`src/rtl/decode_pkg.sv`:
```
// Shared constants for the phase-sequenced decoder: ALU op codes,
// instruction classes, the Q1..Q4 phase enum and the byte-op sub-op map.
package decode_pkg;

  localparam logic [3:0] OP_MOVF = 4'd0;
  localparam logic [3:0] OP_NOP  = 4'd1;
  localparam logic [3:0] OP_ADD  = 4'd2;
  localparam logic [3:0] OP_SUB  = 4'd3;
  localparam logic [3:0] OP_AND  = 4'd4;
  localparam logic [3:0] OP_INC  = 4'd5;
  localparam logic [3:0] OP_DEC  = 4'd6;
  localparam logic [3:0] OP_XOR  = 4'd7;
  localparam logic [3:0] OP_RLF  = 4'd8;
  localparam logic [3:0] OP_CLR  = 4'd9;
  localparam logic [3:0] OP_IOR  = 4'd10;
  localparam logic [3:0] OP_SWAP = 4'd11;
  localparam logic [3:0] OP_COM  = 4'd12;
  localparam logic [3:0] OP_BSF  = 4'd13;
  localparam logic [3:0] OP_BCF  = 4'd14;
  localparam logic [3:0] OP_RRF  = 4'd15;

  localparam logic [1:0] CLS_BYTE = 2'b00;
  localparam logic [1:0] CLS_BIT  = 2'b01;
  localparam logic [1:0] CLS_CTRL = 2'b10;
  localparam logic [1:0] CLS_LIT  = 2'b11;

  typedef enum logic [1:0] {
    Q1 = 2'd0,
    Q2 = 2'd1,
    Q3 = 2'd2,
    Q4 = 2'd3
  } phase_e;

  // Byte-op sub-op to ALU op. DECFSZ/INCFSZ share DEC/INC; the skip test
  // is layered on top by the sequencer.
  function automatic logic [3:0] byte_op(input logic [3:0] sub);
    logic [3:0] op;
    op = OP_NOP;
    case (sub)
      4'b0111: op = OP_ADD;
      4'b0101: op = OP_AND;
      4'b0001: op = OP_CLR;
      4'b1001: op = OP_COM;
      4'b0011: op = OP_DEC;
      4'b1011: op = OP_DEC;
      4'b1010: op = OP_INC;
      4'b1111: op = OP_INC;
      4'b0100: op = OP_IOR;
      4'b1000: op = OP_MOVF;
      4'b0000: op = OP_NOP;
      4'b1101: op = OP_RLF;
      4'b1100: op = OP_RRF;
      4'b0010: op = OP_SUB;
      4'b1110: op = OP_SWAP;
      4'b0110: op = OP_XOR;
      default: op = OP_NOP;
    endcase
    return op;
  endfunction

endpackage

```
`src/rtl/decode_comb.sv`:
```
// Pure combinational field decode of one instruction word. No state; the
// sequencer decides when these fields are captured.
module decode_comb
  import decode_pkg::*;
#(
  parameter int INST_W   = 8,
  parameter int BIT_W    = 3,
  parameter int ALU_OP_W = 4
) (
  input  logic [INST_W-1:0]   inst_reg,
  output logic [ALU_OP_W-1:0] op,
  output logic                d,
  output logic                switch_a_m,
  output logic                act_ram,
  output logic                wr,
  output logic                is_bit,
  output logic [BIT_W-1:0]    bit_number,
  output logic                skip_zero,
  output logic                skip_clr,
  output logic                skip_set,
  output logic                ctrl,
  output logic                call,
  output logic [INST_W-4:0]   pc_target,
  output logic                illegal
);

  logic [1:0] cls;
  logic [3:0] sub;

  assign cls        = inst_reg[INST_W-1 -: 2];
  assign sub        = inst_reg[INST_W-3 -: 4];
  assign bit_number = inst_reg[BIT_W:1];
  assign pc_target  = inst_reg[INST_W-4:0];

  // Class / sub-op decode into ALU op, operand routing and behaviour flags
  always_comb begin
    op         = ALU_OP_W'(OP_NOP);
    d          = 1'b0;
    switch_a_m = 1'b0;
    act_ram    = 1'b0;
    wr         = 1'b0;
    is_bit     = 1'b0;
    skip_zero  = 1'b0;
    skip_clr   = 1'b0;
    skip_set   = 1'b0;
    ctrl       = 1'b0;
    call       = 1'b0;
    illegal    = 1'b0;
    case (cls)
      CLS_BYTE: begin
        act_ram    = 1'b1;
        d          = inst_reg[1];
        switch_a_m = 1'b1;
        wr         = 1'b1;
        op         = ALU_OP_W'(byte_op(sub));
        skip_zero  = (sub == 4'b1011) || (sub == 4'b1111);
      end
      CLS_BIT: begin
        act_ram    = 1'b1;
        d          = 1'b1;
        switch_a_m = 1'b1;
        is_bit     = 1'b1;
        case (sub[3:2])
          2'b00:   begin op = ALU_OP_W'(OP_BCF); wr = 1'b1; end
          2'b01:   begin op = ALU_OP_W'(OP_BSF); wr = 1'b1; end
          2'b10:   skip_clr = 1'b1;
          default: skip_set = 1'b1;
        endcase
      end
      CLS_LIT: begin
        // Unlisted literal encodings (01xx, and the unused 1011) are
        // treated as illegal: NOP with no write.
        casez (sub)
          4'b00??: begin op = ALU_OP_W'(OP_MOVF); wr = 1'b1; end
          4'b1000: begin op = ALU_OP_W'(OP_IOR);  wr = 1'b1; end
          4'b1001: begin op = ALU_OP_W'(OP_AND);  wr = 1'b1; end
          4'b1010: begin op = ALU_OP_W'(OP_XOR);  wr = 1'b1; end
          4'b110?: begin op = ALU_OP_W'(OP_SUB);  wr = 1'b1; end
          4'b111?: begin op = ALU_OP_W'(OP_ADD);  wr = 1'b1; end
          default: illegal = 1'b1;
        endcase
      end
      default: begin
        ctrl = 1'b1;
        call = ~inst_reg[INST_W-3];
      end
    endcase
  end

endmodule

```
`src/rtl/decode_seq.sv`:
```
// Phase-sequenced decoder: an internal Q1..Q4 counter on one clock, a
// valid/ready intake in Q4, registered decode fields for the following
// instruction cycle, skip/jump squash of the next accepted instruction.
// Optional: DECODE_ILLEGAL_TRAP_EN enables the sticky illegal-opcode flag.
// INST_W must be >= 8.
module decode_seq
  import decode_pkg::*;
#(
  parameter int INST_W   = 8,
  parameter int BIT_W    = 3,
  parameter int ALU_OP_W = 4
) (
  input  logic                clk,
  input  logic                rst_n,
  input  logic                inst_valid,
  output logic                inst_ready,
  input  logic [INST_W-1:0]   inst_reg,
  input  logic                alu_zero,
  input  logic                bit_val,
  output logic [1:0]          phase,
  output logic                d,
  output logic                switch_a_m,
  output logic                act_ram,
  output logic                write_en,
  output logic [BIT_W-1:0]    bit_number,
  output logic [ALU_OP_W-1:0] inst,
  output logic                skip_taken,
  output logic                pc_load,
  output logic                push_en,
  output logic [INST_W-4:0]   pc_target,
  output logic                illegal
);

  // decoded fields of the word currently on inst_reg
  logic [ALU_OP_W-1:0] dc_op;
  logic                dc_d, dc_sam, dc_act, dc_wr, dc_is_bit;
  logic [BIT_W-1:0]    dc_bit;
  logic                dc_skz, dc_skc, dc_sks, dc_ctrl, dc_call, dc_illegal;
  logic [INST_W-4:0]   dc_tgt;

  decode_comb #(
    .INST_W  (INST_W),
    .BIT_W   (BIT_W),
    .ALU_OP_W(ALU_OP_W)
  ) u_decode_comb (
    .inst_reg  (inst_reg),
    .op        (dc_op),
    .d         (dc_d),
    .switch_a_m(dc_sam),
    .act_ram   (dc_act),
    .wr        (dc_wr),
    .is_bit    (dc_is_bit),
    .bit_number(dc_bit),
    .skip_zero (dc_skz),
    .skip_clr  (dc_skc),
    .skip_set  (dc_sks),
    .ctrl      (dc_ctrl),
    .call      (dc_call),
    .pc_target (dc_tgt),
    .illegal   (dc_illegal)
  );

  phase_e              phase_q, phase_d;
  logic [ALU_OP_W-1:0] op_q, op_d;
  logic                d_q, d_d, sam_q, sam_d, act_q, act_d, wr_q, wr_d;
  logic [BIT_W-1:0]    bit_q, bit_d;
  logic                skz_q, skz_d, skc_q, skc_d, sks_q, sks_d;
  logic                ctrl_q, ctrl_d, call_q, call_d;
  logic [INST_W-4:0]   tgt_q, tgt_d;

  logic in_q4, skip_cond, take;

  // Phase register
  always_ff @(posedge clk or negedge rst_n) begin
    if (!rst_n) phase_q <= Q1;
    else        phase_q <= phase_d;
  end

  // Phase next-state: free-running Q1->Q2->Q3->Q4->Q1
  always_comb begin
    phase_d = Q1;
    case (phase_q)
      Q1:      phase_d = Q2;
      Q2:      phase_d = Q3;
      Q3:      phase_d = Q4;
      default: phase_d = Q1;
    endcase
  end

  // Phase-derived strobes: ready, write window, Q4 pulses and skip test
  always_comb begin
    in_q4      = (phase_q == Q4);
    inst_ready = in_q4;
    write_en   = wr_q && ((phase_q == Q3) || in_q4);
    pc_load    = in_q4 && ctrl_q;
    push_en    = in_q4 && ctrl_q && call_q;
    skip_cond  = in_q4 && ((skz_q && alu_zero) || (skc_q && !bit_val) ||
                           (sks_q && bit_val));
    // a jump always wins over a skip
    skip_taken = skip_cond && !pc_load;
    // the word accepted while a skip or jump fires becomes a bubble
    take       = in_q4 && inst_valid && !skip_taken && !pc_load;
  end

  assign phase      = phase_q;
  assign d          = d_q;
  assign switch_a_m = sam_q;
  assign act_ram    = act_q;
  assign bit_number = bit_q;
  assign inst       = op_q;
  assign pc_target  = tgt_q;

  // Cycle-boundary capture: load a taken word, else start a bubble cycle
  always_comb begin
    op_d   = op_q;
    d_d    = d_q;
    sam_d  = sam_q;
    act_d  = act_q;
    wr_d   = wr_q;
    bit_d  = bit_q;
    skz_d  = skz_q;
    skc_d  = skc_q;
    sks_d  = sks_q;
    ctrl_d = ctrl_q;
    call_d = call_q;
    tgt_d  = tgt_q;
    if (in_q4) begin
      op_d   = ALU_OP_W'(OP_NOP);
      act_d  = 1'b0;
      wr_d   = 1'b0;
      skz_d  = 1'b0;
      skc_d  = 1'b0;
      sks_d  = 1'b0;
      ctrl_d = 1'b0;
      call_d = 1'b0;
      if (take) begin
        op_d   = dc_op;
        d_d    = dc_d;
        sam_d  = dc_sam;
        act_d  = dc_act;
        wr_d   = dc_wr;
        skz_d  = dc_skz;
        skc_d  = dc_skc;
        sks_d  = dc_sks;
        ctrl_d = dc_ctrl;
        call_d = dc_call;
        if (dc_is_bit) bit_d = dc_bit;
        if (dc_ctrl)   tgt_d = dc_tgt;
      end
    end
  end

  // Executing-cycle field registers
  always_ff @(posedge clk or negedge rst_n) begin
    if (!rst_n) begin
      op_q   <= ALU_OP_W'(OP_NOP);
      d_q    <= 1'b0;
      sam_q  <= 1'b0;
      act_q  <= 1'b0;
      wr_q   <= 1'b0;
      bit_q  <= '0;
      skz_q  <= 1'b0;
      skc_q  <= 1'b0;
      sks_q  <= 1'b0;
      ctrl_q <= 1'b0;
      call_q <= 1'b0;
      tgt_q  <= '0;
    end else begin
      op_q   <= op_d;
      d_q    <= d_d;
      sam_q  <= sam_d;
      act_q  <= act_d;
      wr_q   <= wr_d;
      bit_q  <= bit_d;
      skz_q  <= skz_d;
      skc_q  <= skc_d;
      sks_q  <= sks_d;
      ctrl_q <= ctrl_d;
      call_q <= call_d;
      tgt_q  <= tgt_d;
    end
  end

`ifdef DECODE_ILLEGAL_TRAP_EN
  logic ill_q, ill_d, illegal_q, illegal_d;

  // Illegal tracking: mark the executing word, latch sticky at end of Q4
  always_comb begin
    ill_d = ill_q;
    if (in_q4) ill_d = take && dc_illegal;
    illegal_d = illegal_q || (in_q4 && ill_q);
    illegal   = illegal_q || (in_q4 && ill_q);
  end

  // Illegal flag registers; cleared only by reset
  always_ff @(posedge clk or negedge rst_n) begin
    if (!rst_n) begin
      ill_q     <= 1'b0;
      illegal_q <= 1'b0;
    end else begin
      ill_q     <= ill_d;
      illegal_q <= illegal_d;
    end
  end
`else
  logic ill_unused;
  assign ill_unused = dc_illegal;
  assign illegal    = 1'b0;
`endif

endmodule

```
`config.mk`:
```
export PLATFORM = asap7
export DESIGN_NAME = decode_seq
export DESIGN_NICKNAME = d
export VERILOG_FILES = /design/src/rtl/decode_pkg.sv /design/src/rtl/decode_comb.sv /design/src/rtl/decode_seq.sv
export SDC_FILE = /design/constraint.sdc
export NUM_CORES = 1
export LEC_CHECK = 0
export BUFFER_PORTS_ARGS = -buffer_cell BUFx2_ASAP7_75t_R
export CAP_MARGIN = 20
export CORE_ASPECT_RATIO = 0.6
export CORE_UTILIZATION = 45
export CORNER = BC
export DETAILED_ROUTE_END_ITERATION = 10
export GPL_ROUTABILITY_DRIVEN = 0
export GPL_TIMING_DRIVEN = 0
export PLACE_DENSITY_LB_ADDON = 0.05
export SKIP_LAST_GASP = 1
export SLEW_MARGIN = 20
export SYNTH_ARGS = -nofsm -noshare
export SYNTH_HDL_FRONTEND = slang
export SYNTH_SLANG_ARGS = --single-unit
```
`constraint.sdc`:
```
# times in ps, capacitances in fF
create_clock -name clk -period 270 [get_ports clk]
set_clock_uncertainty 5 [all_clocks]
set_input_delay 40.5 -clock clk [delete_from_list [all_inputs] [get_ports clk]]
set_output_delay 40.5 -clock clk [all_outputs]
set_load 2 [all_outputs]
```
==> results by stage, run 1 <==
Clock tree:
- For this design, the sink count on the clock tree is 23.
- TritonCTS built the clock tree.
- After clock tree synthesis, the clock-pin slew on the worst setup and hold paths is 29 ps.
- The depth of the CTS H-tree is 1.
- The count of cells resized by post-cts repair is 0.
- The number of clock buffers added by TritonCTS is 3.
- In this run the deepest clock path goes through 2 buffers.
- The root buffer cell is BUFx2.
- For this design, the CTS-stage hold fixing added 0 buffers.
- Post-CTS timing repair inserted 0 buffers for setup.
- The worst-skew pair later-pin latency is 37 ps.

Min path:
- The tightest min-delay check is of the in -> async type.

Logic synthesis:
- The post-synthesis instance total is 149.
- Counting flops and latches in the post-synthesis netlist gives 23.
- The distinct cell type count of the synthesized netlist is 38.
- The number of warnings printed during yosys synthesis is 1.
- The synthesized netlist devotes 0.6517% of its cell area to adder and majority cells.
- The simple logic cell fraction of the synthesized area is 19.99%.
- The average footprint of a synthesized cell is 0.1351 sq um.
- The biggest area consumer among synthesized cells is DFFASRHQNx1.
- The netlist area before placement is 20.14 sq um.
- Sequential cells were found to cover 43.30% of the synthesized design area.
- The largest family of logic cells by synthesized area is compound AO/OA/AOI/OAI gates.
- Of the post-synthesis cell area, the dominant cell type holds 43.30%.
- The synthesized netlist devotes 22.74% of its cell area to compound gates.
- After Yosys synthesis, XOR and XNOR cells account for 0.7965% of the synthesized area.
- By area the synthesized netlist is led by DFFASRHQNx1, AO21x1, INVx1.

Global route:
- The global-route wire length before repair is 651 microns.
- The final global-route overflow total is 0.
- The largest net degree at the start of global routing is 24.
- Global routing used 6.756% of the available tracks.
- The number of global-route vias before repair is 1417.

Worst setup path:
- In this run the critical register-to-register path is launched from phase[1].
- The cell occurring most often along the worst timing path is BUFx2.
- The required time of the worst setup path is 225 ps.
- The number of cells on the worst reg-to-reg path is 7.
- The worst setup path is captured at an output pin.
- On the critical path, the stage with the largest delay is an instance of DFFASRHQNx1.
- The critical path is of the reg -> out type.
- In this design, the largest share of critical-path delay is due to flip-flops.
- The largest single stage delay on the critical path is 58 ps.
- The number of stages on the worst setup path is 5.
- Along the worst path, the maximum fanout reaches 10.
- For flop-to-flop paths, the worst setup slack is 72 ps.
- The worst setup path is launched from a flop.
- The endpoint identified for the worst register-to-register timing path is sks_q.
- Walking the worst path, the cells encountered are OR2x6 > BUFx2 > OR3x1 > INVx1 > BUFx2.
- The worst path arrival time is 193 ps.
- Together, buffers and inverters on the worst path number 3.

Detailed routing:
- The count of TritonRoute iterations in the first routing pass is 3.
- The total length of routed wires is 398 microns.
- The detailed-route via count is 1502.
- After detailed routing, the average wire length per cell comes to 1.651 microns.
- The detailed router finished its first iteration with 51 violations.
- The DRC violations left is 0.
- The count of antenna-violating nets left after detailed routing is 0.
- The via density per instance is 6.232.

Job:
- Across the run, the number of max-cap violations was 0.

Floorplan:
- The count of standard-cell rows is 18.
- The die is 7.181 microns tall.
- The placeable core region is 41.73 sq um.
- The I/O pin count is 36.
- The starting utilization of the core area is 48.25%.
- The die area is 76.37 sq um.
- The die is 10.64 microns wide.

Placement:
- Before CTS, the worst setup slack after placement is 75.45 ps.
- The port buffer count is 30.
- The cell total after placement is 237.
- The post-DP HPWL is 303.9 microns.
- The placed cell area is 24.33 sq um.

Layout:
- At the end of the flow, the number of nets in the layout was 219.
- The fraction of layout instances using a drive strength above 1 is 35.61%.
- The number of flip-flops under the largest register name is 5.
- Counting the fill cells in the layout gives 236.
- In the layout the commonest cells are BUFx2, INVx1, DFFASRHQNx1, TIEHIx1, AO21x1.
- Leaving out fill and tap cells, the most frequent cell in the layout is BUFx2.
- The number of antenna diodes in the final layout is 0.
- The non-filler instance count after layout is 241.
- The final design instance area without fill is 24.79 sq um.
- Relative to the synthesized area, the layout overhead comes to 23.10%.

Power and ir drop:
- Net switching is 32.13% of the power.
- The total power per unit cell area is 10910 nW/um^2.
- The leakage power total is 12.52 nW.
- The clock share of power is 30.3%.
- The share of total power in sequential cells is 42.1%.
- The analysis attributes to net switching a power of 0.00008691 W.
- The internal power of the cells totals 0.0001835 W.
- In this run, the combinational gates consume 27.7% of the power.
- The total power consumption of the routed design is 0.0002705 W.
- The worst vdd rail ir drop is 2963 uV.

STA:
- Setup violations remaining at the end of the flow were counted as 0.
- In this run the tightest slew margin relative to its limit is 75.26%.
- Setup repair after global routing left no endpoint under its margin.
- The total negative slack for setup checks is 0 ps.
- Based on the critical path, the design can be clocked at up to 4194 MHz.
- The number of max-slew violations in the final report came to 0.
- The total count of hold-check failures in the final report is 0.
- In the finished design, the share of the clock period the worst path needs comes to 88.30%.
- The least setup slack across all paths after layout is 31.58 ps.
- Subtracting the final worst setup slack from the clock period gives 238.4 ps.
- The measured slew at the worst slew-check pin is 79.16 ps.

Outcome:
- The flow ran to the end, and the final reports show no timing, DRC or antenna violations.
## worst max path at each step
stage / start / end / slack (ps)
4_1_cts: phase[1] / push_en / 31
6_report: phase[1] / push_en / 32
5_1_grt: phase[1] / push_en / 25
2_1_floorplan: phase[1] / sks_q / 80
3_3_place_gp: phase[1] / sks_q / 76
3_5_place_dp: phase[1] / push_en / 75
## power groups by stage
stage | clock (W) | sequential [W] | combinational (W)
floorplan | 0 | 0.000116 | 0.0000529
global placement | 0 | 0.000117 | 0.0000746
detailed placement | 0 | 0.000117 | 0.0000750
CTS | 0.0000831 | 0.000114 | 0.0000752
global route | 0.0000863 | 0.000115 | 0.0000787
finish | 0.0000819 | 0.000114 | 0.0000748
## cell type report
type	instances	area [sq um]	area share (%)
Multi-Input combinational cell	84	8.894	35.88
Clock buffer	4	0.4520	1.824
Buffer	9	0.9331	3.765
Tap cell	36	1.050	4.235
Timing Repair Buffer	30	2.187	8.824
Tie cell	24	1.050	4.235
Sequential cell	23	8.719	35.18
Inverter	31	1.502	6.059
## Yosys cell counts
cell type and instances:
AO22x1 4, TIEHIx1 1, AO21x2 2, AND3x1 9, BUFx3 1, NAND2x2 1, NAND2x1 4, AO32x1 4
AOI22x1 1, INVx1 27, OR2x2 1, AND4x1 1, AND3x4 1, BUFx4f 1, OAI22x1 3, AO21x1 14
OAI21x1 1, XOR2x2 1, INVx2 2, MAJx2 1, AOI221x1 1, AOI21x1 1, NOR3x1 1, OA211x2 5
OR4x1 2, NOR2x1 10, AO221x1 1, OR3x1 1, BUFx6f 3, DFFASRHQNx1 23, AND2x2 8, INVx4 1
TIELOx1 1, BUFx2 4, OR2x6 1, AND2x4 1, OA21x2 4, INVx6 1
## cell families after synthesis
group,after synthesis
compound gates,41
simple gates,41
buf+inv,40
flops,23
other cells,2
xor+xnor,1
fa+ha+maj,1
## layer usage
metal	wire, microns	GRT usage [%]
M2	157	15.58
M3	175	12.54
M4	51	3.148
M5	14	2.018
M6	0	0
M7	0	0
## stage by stage
stage	utilization, %	hold slack, ps
4_1_cts	59.40	4.889
6_report	59.40	4.548
3_5_place_dp	58.32	33.50
5_1_grt	59.40	3.162
2_1_floorplan	-	9.708
3_3_place_gp	58.32	32.64
## worst register-to-register path: stages (launching register included)
cell	delay, ps
DFFASRHQNx1	58
OR2x6	27
INVx6	8
AND3x4	23
AND3x1	21
BUFx6f	16
AND3x1	18
AO21x2	12
No activity file was read; power rests on OpenSTA's default activity.
==> inputs of run 2 (changes only) <==
Settings changed: SYNTH_HIERARCHICAL from default to 1, SYNTH_MINIMUM_KEEP_SIZE from default to 0.
==> run 2 against run 1 <==
Against the previous run:
- maximum frequency is essentially flat
- cell count grew 13%
- via count grew 15%
- worst hold slack lost 2.4 ps
- clock-buffer cell count is the same
- global-route usage grew 0.23 points
- largest cell class unchanged
- critical path depth grew 1
- utilization shrank 3.3 points
- first-iteration DRC count shrank 18%
- sequential power shrank 4%
- synthesized area grew 13%
==> results by stage, run 2 <==
Layout:
- The final-stage net count is 247 (+13%).
- The count of fill cells added during filler insertion is 294 (+25%).
- From synthesis to final layout, the design area changed by 21.21%.
- The core utilization of the finished layout is 56.12% (-3.3 points).
- The most common cell after layout, fill and taps aside is BUFx2.
- The count of antenna diodes in the layout is 0 (unchanged).
- The fraction of layout instances using a drive strength above 1 is 36.91% (+1.3 points).
- The number of flip-flops under the largest register name came to 5 (unchanged).
- In the layout the commonest cells are BUFx2, INVx1, DFFASRHQNx1, TIEHIx1, AO21x1.

Logic synthesis:
- The number of warnings printed during yosys synthesis is 33 (+32).
- The average footprint of a synthesized cell is 0.1296 sq um (-4.1%).
- The post-synthesis instance total was 176 (+18%).
- The netlist area before placement is 22.82 sq um (+13%).

Global route:
- The global routing usage summed across all routing layers is 6.985% (+0.23 points).
- The global-route M2 utilization was 17.89% (+2.3 points).
- The M4 capacity usage during global routing is 2.846% (-0.30 points).
- After global routing, the most crowded layer is M2.
- The largest net degree at the start of global routing is 24 (unchanged).
- The routing usage on M3 is 12.12% (-0.43 points).
- The global-route wire length before repair came to 771 microns (+18%).
- The number of global-route vias before repair came to 1619 (+14%).
- The final global-route overflow total is 0 (unchanged).

Worst setup path:
- The category of cells accounting for the largest share of critical-path delay is flip-flops.
- The buffers plus inverters on the worst setup path is 3 (unchanged).
- The worst reg2reg path startpoint is phase[0].
- The library cell contributing the largest single delay on the critical path is DFFASRHQNx1.
- The startpoint of the worst setup timing path is phase[1].
- The depth of the most critical reg-to-reg path is 6 (-1).
- The required time of the worst setup path is 225 ps (about the same).
- The critical path goes through OR2x6 > INVx4 > BUFx2 > NAND2x1 > NOR2x1 > BUFx2.
- In this design, the critical path's most frequently occurring cell is BUFx2.
- The delay of the slowest critical-path stage is 59 ps (+2 ps).
- The register-to-register setup slack is 80 ps (+8 ps).
- The kind of critical path is reg -> out.
- The worst setup path is launched from a flop.
- The worst register-to-register path ends at call_q.
- The peak fanout along the critical path was 10 (unchanged).
- STA classifies the critical path endpoint as an output pin.
- The worst path arrival time is 193 ps (about the same).

STA:
- The total count of hold-check failures in the final report is 0 (unchanged).
- The worst slew margin relative to its limit came to 75.34% (+0.082 points).
- Setup repair after global routing left no endpoint under its margin.
- The total negative slack for setup checks is 0 ps (unchanged).
- The shortest clock period the worst path allows after layout is 238.6 ps (+0.1798 ps).
- The number of setup violations in the final report was 0 (unchanged).
- The least setup slack across all paths after layout came to 31.40 ps (-0.1798 ps).
- The number of max-slew violations in the final report is 0 (unchanged).
- The post-route clock period utilization came to 88.37% (about the same).
- The measured slew at the worst slew-check pin is 78.90 ps (-0.2612 ps).
- The highest achievable clock rate is 4191 MHz (about the same).

Clock tree:
- The worst-skew pair later-pin latency is 38 ps (about the same).
- The number of post-CTS setup repair buffers was 0 (unchanged).
- The number of clock sinks came to 23 (unchanged).
- TritonCTS built the clock tree.
- The buffer depth of the longest clock path is 2 (unchanged).
- The clock slew seen by the registers of the worst setup and hold paths is 32 ps (+3 ps).
- The count of cells resized by post-cts repair is 0 (unchanged).
- The TritonCTS buffer count is 3 (unchanged).
- The cell sitting at the root of the clock tree is a BUFx2.
- The number of buffers inserted by hold repair at cts is 0 (unchanged).
- The depth of the CTS H-tree is 1 (unchanged).

Outcome:
- The run finished with clean final reports.

Floorplan:
- The vertical extent of the die is 7.515 microns (+4.7%).
- The placeable core region is 49.28 sq um (+18%).
- The starting utilization of the core area is 46.30% (-2.0 points).
- The die area is 84.11 sq um (+10%).
- The count of standard-cell rows is 20 (+2).
- The I/O pin count is 36 (unchanged).
- The die extent in x is 11.19 microns (+5.2%).

Power and ir drop:
- The total power consumption of the routed design is 0.0002744 W (+1.5%).
- The leakage power total is 14.52 nW (+16%).
- The switching share of power was 32.47% (+0.34 points).
- The switching component of the power is 0.00008911 W (+2.5%).
- The total power per unit cell area came to 9922 nW/um^2 (-9.1%).
- The relative contribution of combinational cells to total power is 29.9% (+2.2 points).
- The internal cell power is 0.0001853 W (+0.95%).
- The worst vdd rail ir drop is 3433 uV (+16%).
- The clock share of power was 29.9% (-0.4 points).
- The share of total power in sequential cells came to 40.2% (-1.9 points).

Detailed routing:
- The total M4 wirelength after detailed routing came to 37 microns (-27%).
- The sum of routed wire segments on M2 is 203 microns (+29%).
- The via density per instance is 6.344 (+1.8%).
- The wire length on M3 is 204 microns (+17%).
- The initial detailed-routing violation count came to 42 (-18%).
- The average wire length per cell after detail routing is 1.703 microns (+3.1%).
- The detailed-route via count was 1732 (+15%).
- The DRC violations left is 0 (unchanged).
- The total length of routed wires is 465 microns (+17%).
- The count of TritonRoute iterations in the first routing pass was 2 (-1).
- The count of antenna-violating nets left after detailed routing came to 0 (unchanged).

Placement:
- The post-DP HPWL is 358.2 microns (+18%).
- The worst slack at placement was 73.60 ps (-1.849 ps).
- The port buffer count is 31 (+3.3%).

Job:
- The max-cap violation count is 0 (unchanged).

Min path:
- The worst hold path belongs to the class in -> async.
-- run 2: worst register-to-register path, stage by stage, from the launching register on --
cell	delay, ps
DFFASRHQNx1	59
OR2x6	29
INVx4	8
AND3x4	25
BUFx6f	18
AND4x1	23
AO21x2	13
-- run 2: layout make-up --
class	count	area, sq um	area share, %
Tap cell	40	1.166	4.217
Tie cell	24	1.050	3.795
Timing Repair Buffer	31	2.260	8.171
Buffer	22	2.114	7.644
Sequential cell	23	8.719	31.52
Clock buffer	4	0.4520	1.634
Multi-Input combinational cell	96	10.37	37.48
Inverter	33	1.531	5.535
-- run 2: through the flow --
step / instances / area [sq um] / hold WS, ps
floorplan: 198 / 23.78 / 9.708
global placement: 269 / 27.21 / 34.42
detailed placement: 269 / 27.21 / 35.26
CTS: 273 / 27.66 / 4.826
global route: 273 / 27.66 / 3.860
finish: 273 / 27.66 / 2.121
-- run 2: worst max-delay path by stage --
stage | to | slack (ps) | cells after the start
2_1_floorplan | call_q | 93 | 6
3_3_place_gp | skip_taken | 73 | 6
3_5_place_dp | skip_taken | 74 | 6
4_1_cts | skip_taken | 30 | 6
5_1_grt | skip_taken | 23 | 6
6_report | skip_taken | 31 | 6
-- run 2: power by group through the flow --
| stage | clock [W] | sequential (W) | combinational (W) |
|---|---|---|---|
| 6_report | 0.0000821 | 0.000110 | 0.0000820 |
| 5_1_grt | 0.0000857 | 0.000111 | 0.0000860 |
| 4_1_cts | 0.0000833 | 0.000110 | 0.0000822 |
| 3_5_place_dp | 0 | 0.000113 | 0.0000819 |
| 3_3_place_gp | 0 | 0.000113 | 0.0000809 |
| 2_1_floorplan | 0 | 0.000113 | 0.0000585 |
-- run 2: routing by layer --
| layer | up-vias | part of all wire, % |
|---|---|---|
| M1 | 671 | - |
| M2 | 942 | 44 |
| M3 | 95 | 44 |
| M4 | 24 | 8.0 |
| M5 | 0 | 4.1 |
| M6 | 0 | 0 |
| M7 | - | 0 |
==> inputs of run 3 (changes only) <==
Settings changed: ABC_AREA from default to 1.
==> run 3 against run 2 <==
Against the previous run:
- register-to-register slack is essentially flat
- non-clock buffer count shrank 6
- sequential power hardly changed
- clock power is 2% lower
- via count shrank 5.8%
- wire length decreased by 5.4%
- critical endpoint is now push_en
- highest routed layer unchanged
==> results by stage, run 3 <==
Layout:
- The fraction of layout instances using a drive strength above 1 is 31.87% (-5.0 points).
- The count of fill cells added during filler insertion is 328 (+12%).
- The library cells used most frequently in the layout, excluding fill and tap cells, are BUFx2, INVx1, DFFASRHQNx1, TIEHIx1, NOR2x1.
- The core utilization of the finished layout was 54.84% (-1.3 points).
- Relative to the synthesized area, the layout overhead comes to 18.56%.
- The final-stage net count is 265 (+7.3%).
- The count of antenna diodes in the layout is 0 (unchanged).
- The number of flip-flops under the largest register name came to 5 (unchanged).
- The final design instance area without fill is 29.89 sq um (+8.1%).
- The most common cell after layout, fill and taps aside is BUFx2.

Worst setup path:
- The peak fanout along the critical path is 10 (unchanged).
- The delay of the slowest critical-path stage is 62 ps (+2 ps).
- In this run the critical register-to-register path is captured at bit_number[2].
- The kind of critical path is reg -> out.
- The depth of the most critical reg-to-reg path came to 6 (unchanged).
- The worst path arrival time was 203 ps (+10 ps).
- In this design, the largest share of critical-path delay is due to flip-flops.
- The worst setup path is launched from a flop.
- The register-to-register setup slack is 80 ps (about the same).
- The worst reg2reg path startpoint is phase[1].
- The signal on the critical path passes through NOR2x2 > BUFx2 > AND3x1 > BUFx2.
- The largest individual stage delay along the critical path comes from the cell DFFASRHQNx1.
- The required time of the worst setup path was 225 ps (about the same).
- The worst setup path is captured at an output pin.
- Counting stages on the worst path, the most repeated cell is BUFx2.
- The buffers plus inverters on the worst setup path is 2 (-1).

Logic synthesis:
- The number of warnings printed during yosys synthesis is 33 (unchanged).
- The average footprint of a synthesized cell is 0.1280 sq um (-1.3%).
- The post-synthesis instance total is 197 (+12%).
- The netlist area before placement is 25.21 sq um (+10%).

Floorplan:
- The I/O pin count is 36 (unchanged).
- The die area is 90.93 sq um (+8.1%).
- The count of standard-cell rows is 21 (+5.0%).
- The placeable core region is 54.50 sq um (+11%).
- The die extent in x came to 11.66 microns (+4.2%).
- The starting utilization of the core area is 46.26% (-0.048 points).
- The vertical extent of the die is 7.797 microns (+3.8%).

Detailed routing:
- The DRC violations left is 0 (unchanged).
- The count of TritonRoute iterations in the first routing pass is 2 (unchanged).
- The average wire length per cell after detail routing is 1.502 microns (-12%).
- The count of antenna-violating nets left after detailed routing is 0 (unchanged).
- The via density per instance is 5.567 (-12%).
- The initial detailed-routing violation count is 30 (-29%).
- The detailed-route via count is 1631 (-5.8%).
- The total length of routed wires is 440 microns (-5.4%).

STA:
- The shortest clock period the worst path allows after layout is 248.6 ps (+9.978 ps).
- The total count of hold-check failures in the final report is 0 (unchanged).
- The post-route clock period utilization is 92.07% (+3.7 points).
- The worst slew margin relative to its limit is 75.30% (about the same).
- Setup repair after global routing left no endpoint under its margin.
- The number of setup violations in the final report is 0 (unchanged).
- The worst hold slack is 3.908 ps (+1.787 ps).
- The least setup slack across all paths after layout is 21.42 ps (-9.978 ps).
- The measured slew at the worst slew-check pin came to 79.03 ps (+0.1331 ps).
- The number of max-slew violations in the final report is 0 (unchanged).
- The total negative slack for setup checks is 0 ps (unchanged).
- The highest achievable clock rate is 4023 MHz (-4.0%).

Clock tree:
- The worst-skew pair later-pin latency is 37 ps (about the same).
- The clock slew seen by the registers of the worst setup and hold paths was 31 ps (about the same).
- CTS placed an instance of BUFx2 at the clock tree root.
- The count of cells resized by post-cts repair is 0 (unchanged).
- The buffer depth of the longest clock path was 2 (unchanged).
- The number of clock sinks came to 23 (unchanged).
- TritonCTS built the clock tree.
- The number of post-CTS setup repair buffers is 0 (unchanged).
- The TritonCTS buffer count is 3 (unchanged).
- The number of buffers inserted by hold repair at cts is 0 (unchanged).
- The depth of the CTS H-tree came to 1 (unchanged).

Power and ir drop:
- The leakage power total is 15.62 nW (+7.6%).
- The worst vdd rail ir drop is 3555 uV (+3.6%).
- The total power per unit cell area was 9573 nW/um^2 (-3.5%).

Placement:
- The port buffer count came to 28 (-9.7%).
- The worst slack at placement is 65.85 ps (-7.752 ps).
- The post-DP HPWL is 359.1 microns (+0.25%).
- The placed cell area is 29.44 sq um (+8.2%).

Global route:
- The global-route M2 utilization came to 16.37% (-1.5 points).
- The global-route wire length before repair is 722 microns (-6.4%).
- After global routing, the most crowded layer is M2.
- The M4 capacity usage during global routing came to 2.958% (+0.11 points).
- The routing usage on M3 is 10.08% (-2.0 points).
- The largest net degree at the start of global routing is 24 (unchanged).
- The number of global-route vias before repair is 1504 (-7.1%).
- The final global-route overflow total is 0 (unchanged).
- The global routing usage summed across all routing layers was 6.263% (-0.72 points).

Min path:
- The class of the worst hold path is in -> async.

Job:
- The max-cap violation count is 0 (unchanged).

Outcome:
- The run finished with clean final reports.
run 3: cell types whose count changed in the layout (fill, tap and decap cells not counted), moves of 5 or more:
cell,previous run,this run
NOR2x2,0,5
OAI21x1,2,18
AOI21x1,1,7
BUFx2,49,43
NAND3x1,2,8
AND2x2,2,8
AND4x1,14,0
NAND2x1,3,18
NOR2x1,6,20
AND3x1,14,4
AO21x2,8,0
run 3: per-layer routing:
metal	wire, microns	up-vias
M1	-	675
M2	208	871
M3	174	65
M4	43	20
M5	13	0
M6	0	0
M7	0	-
run 3: power by group:
part	switching [W]	internal [W]
Combinational	0.0000564	0.0000393
Sequential	0.00000575	0.000104
Clock	0.0000405	0.0000403
run 3: layout make-up:
cell class	count	area [sq um]	share of cell area, %
tap	42	1.225	4.098
sequential	23	8.719	29.17
inverter	36	1.764	5.902
multi-input combinational	117	12.80	42.83
clock buffer	4	0.4520	1.512
buffer	19	1.837	6.146
tie	24	1.050	3.512
timing repair buffer	28	2.041	6.829
run 3: metrics by stage:
stage	cells	power (W)
floorplan	219	0.0001858
global placement	289	0.0002086
detailed placement	289	0.0002089
CTS	293	0.0002882
global route	293	0.0002963
finish	293	0.0002861
run 3: worst reg2reg max path: cells and delay by family (launching register included):
family	cells	stage delay, ps
AND/OR/NAND/NOR	5	95
flip-flops	1	61
AO/OA/AOI/OAI	1	15
run 3: worst max path at each step:
stage / end / startpoint / depth (start not counted)
after floorplan: push_en / phase[1] / 3
after CTS: push_en / phase[1] / 4
after global placement: push_en / phase[1] / 4
after global routing: push_en / phase[1] / 4
after detailed placement: push_en / phase[1] / 4
final: push_en / phase[1] / 4
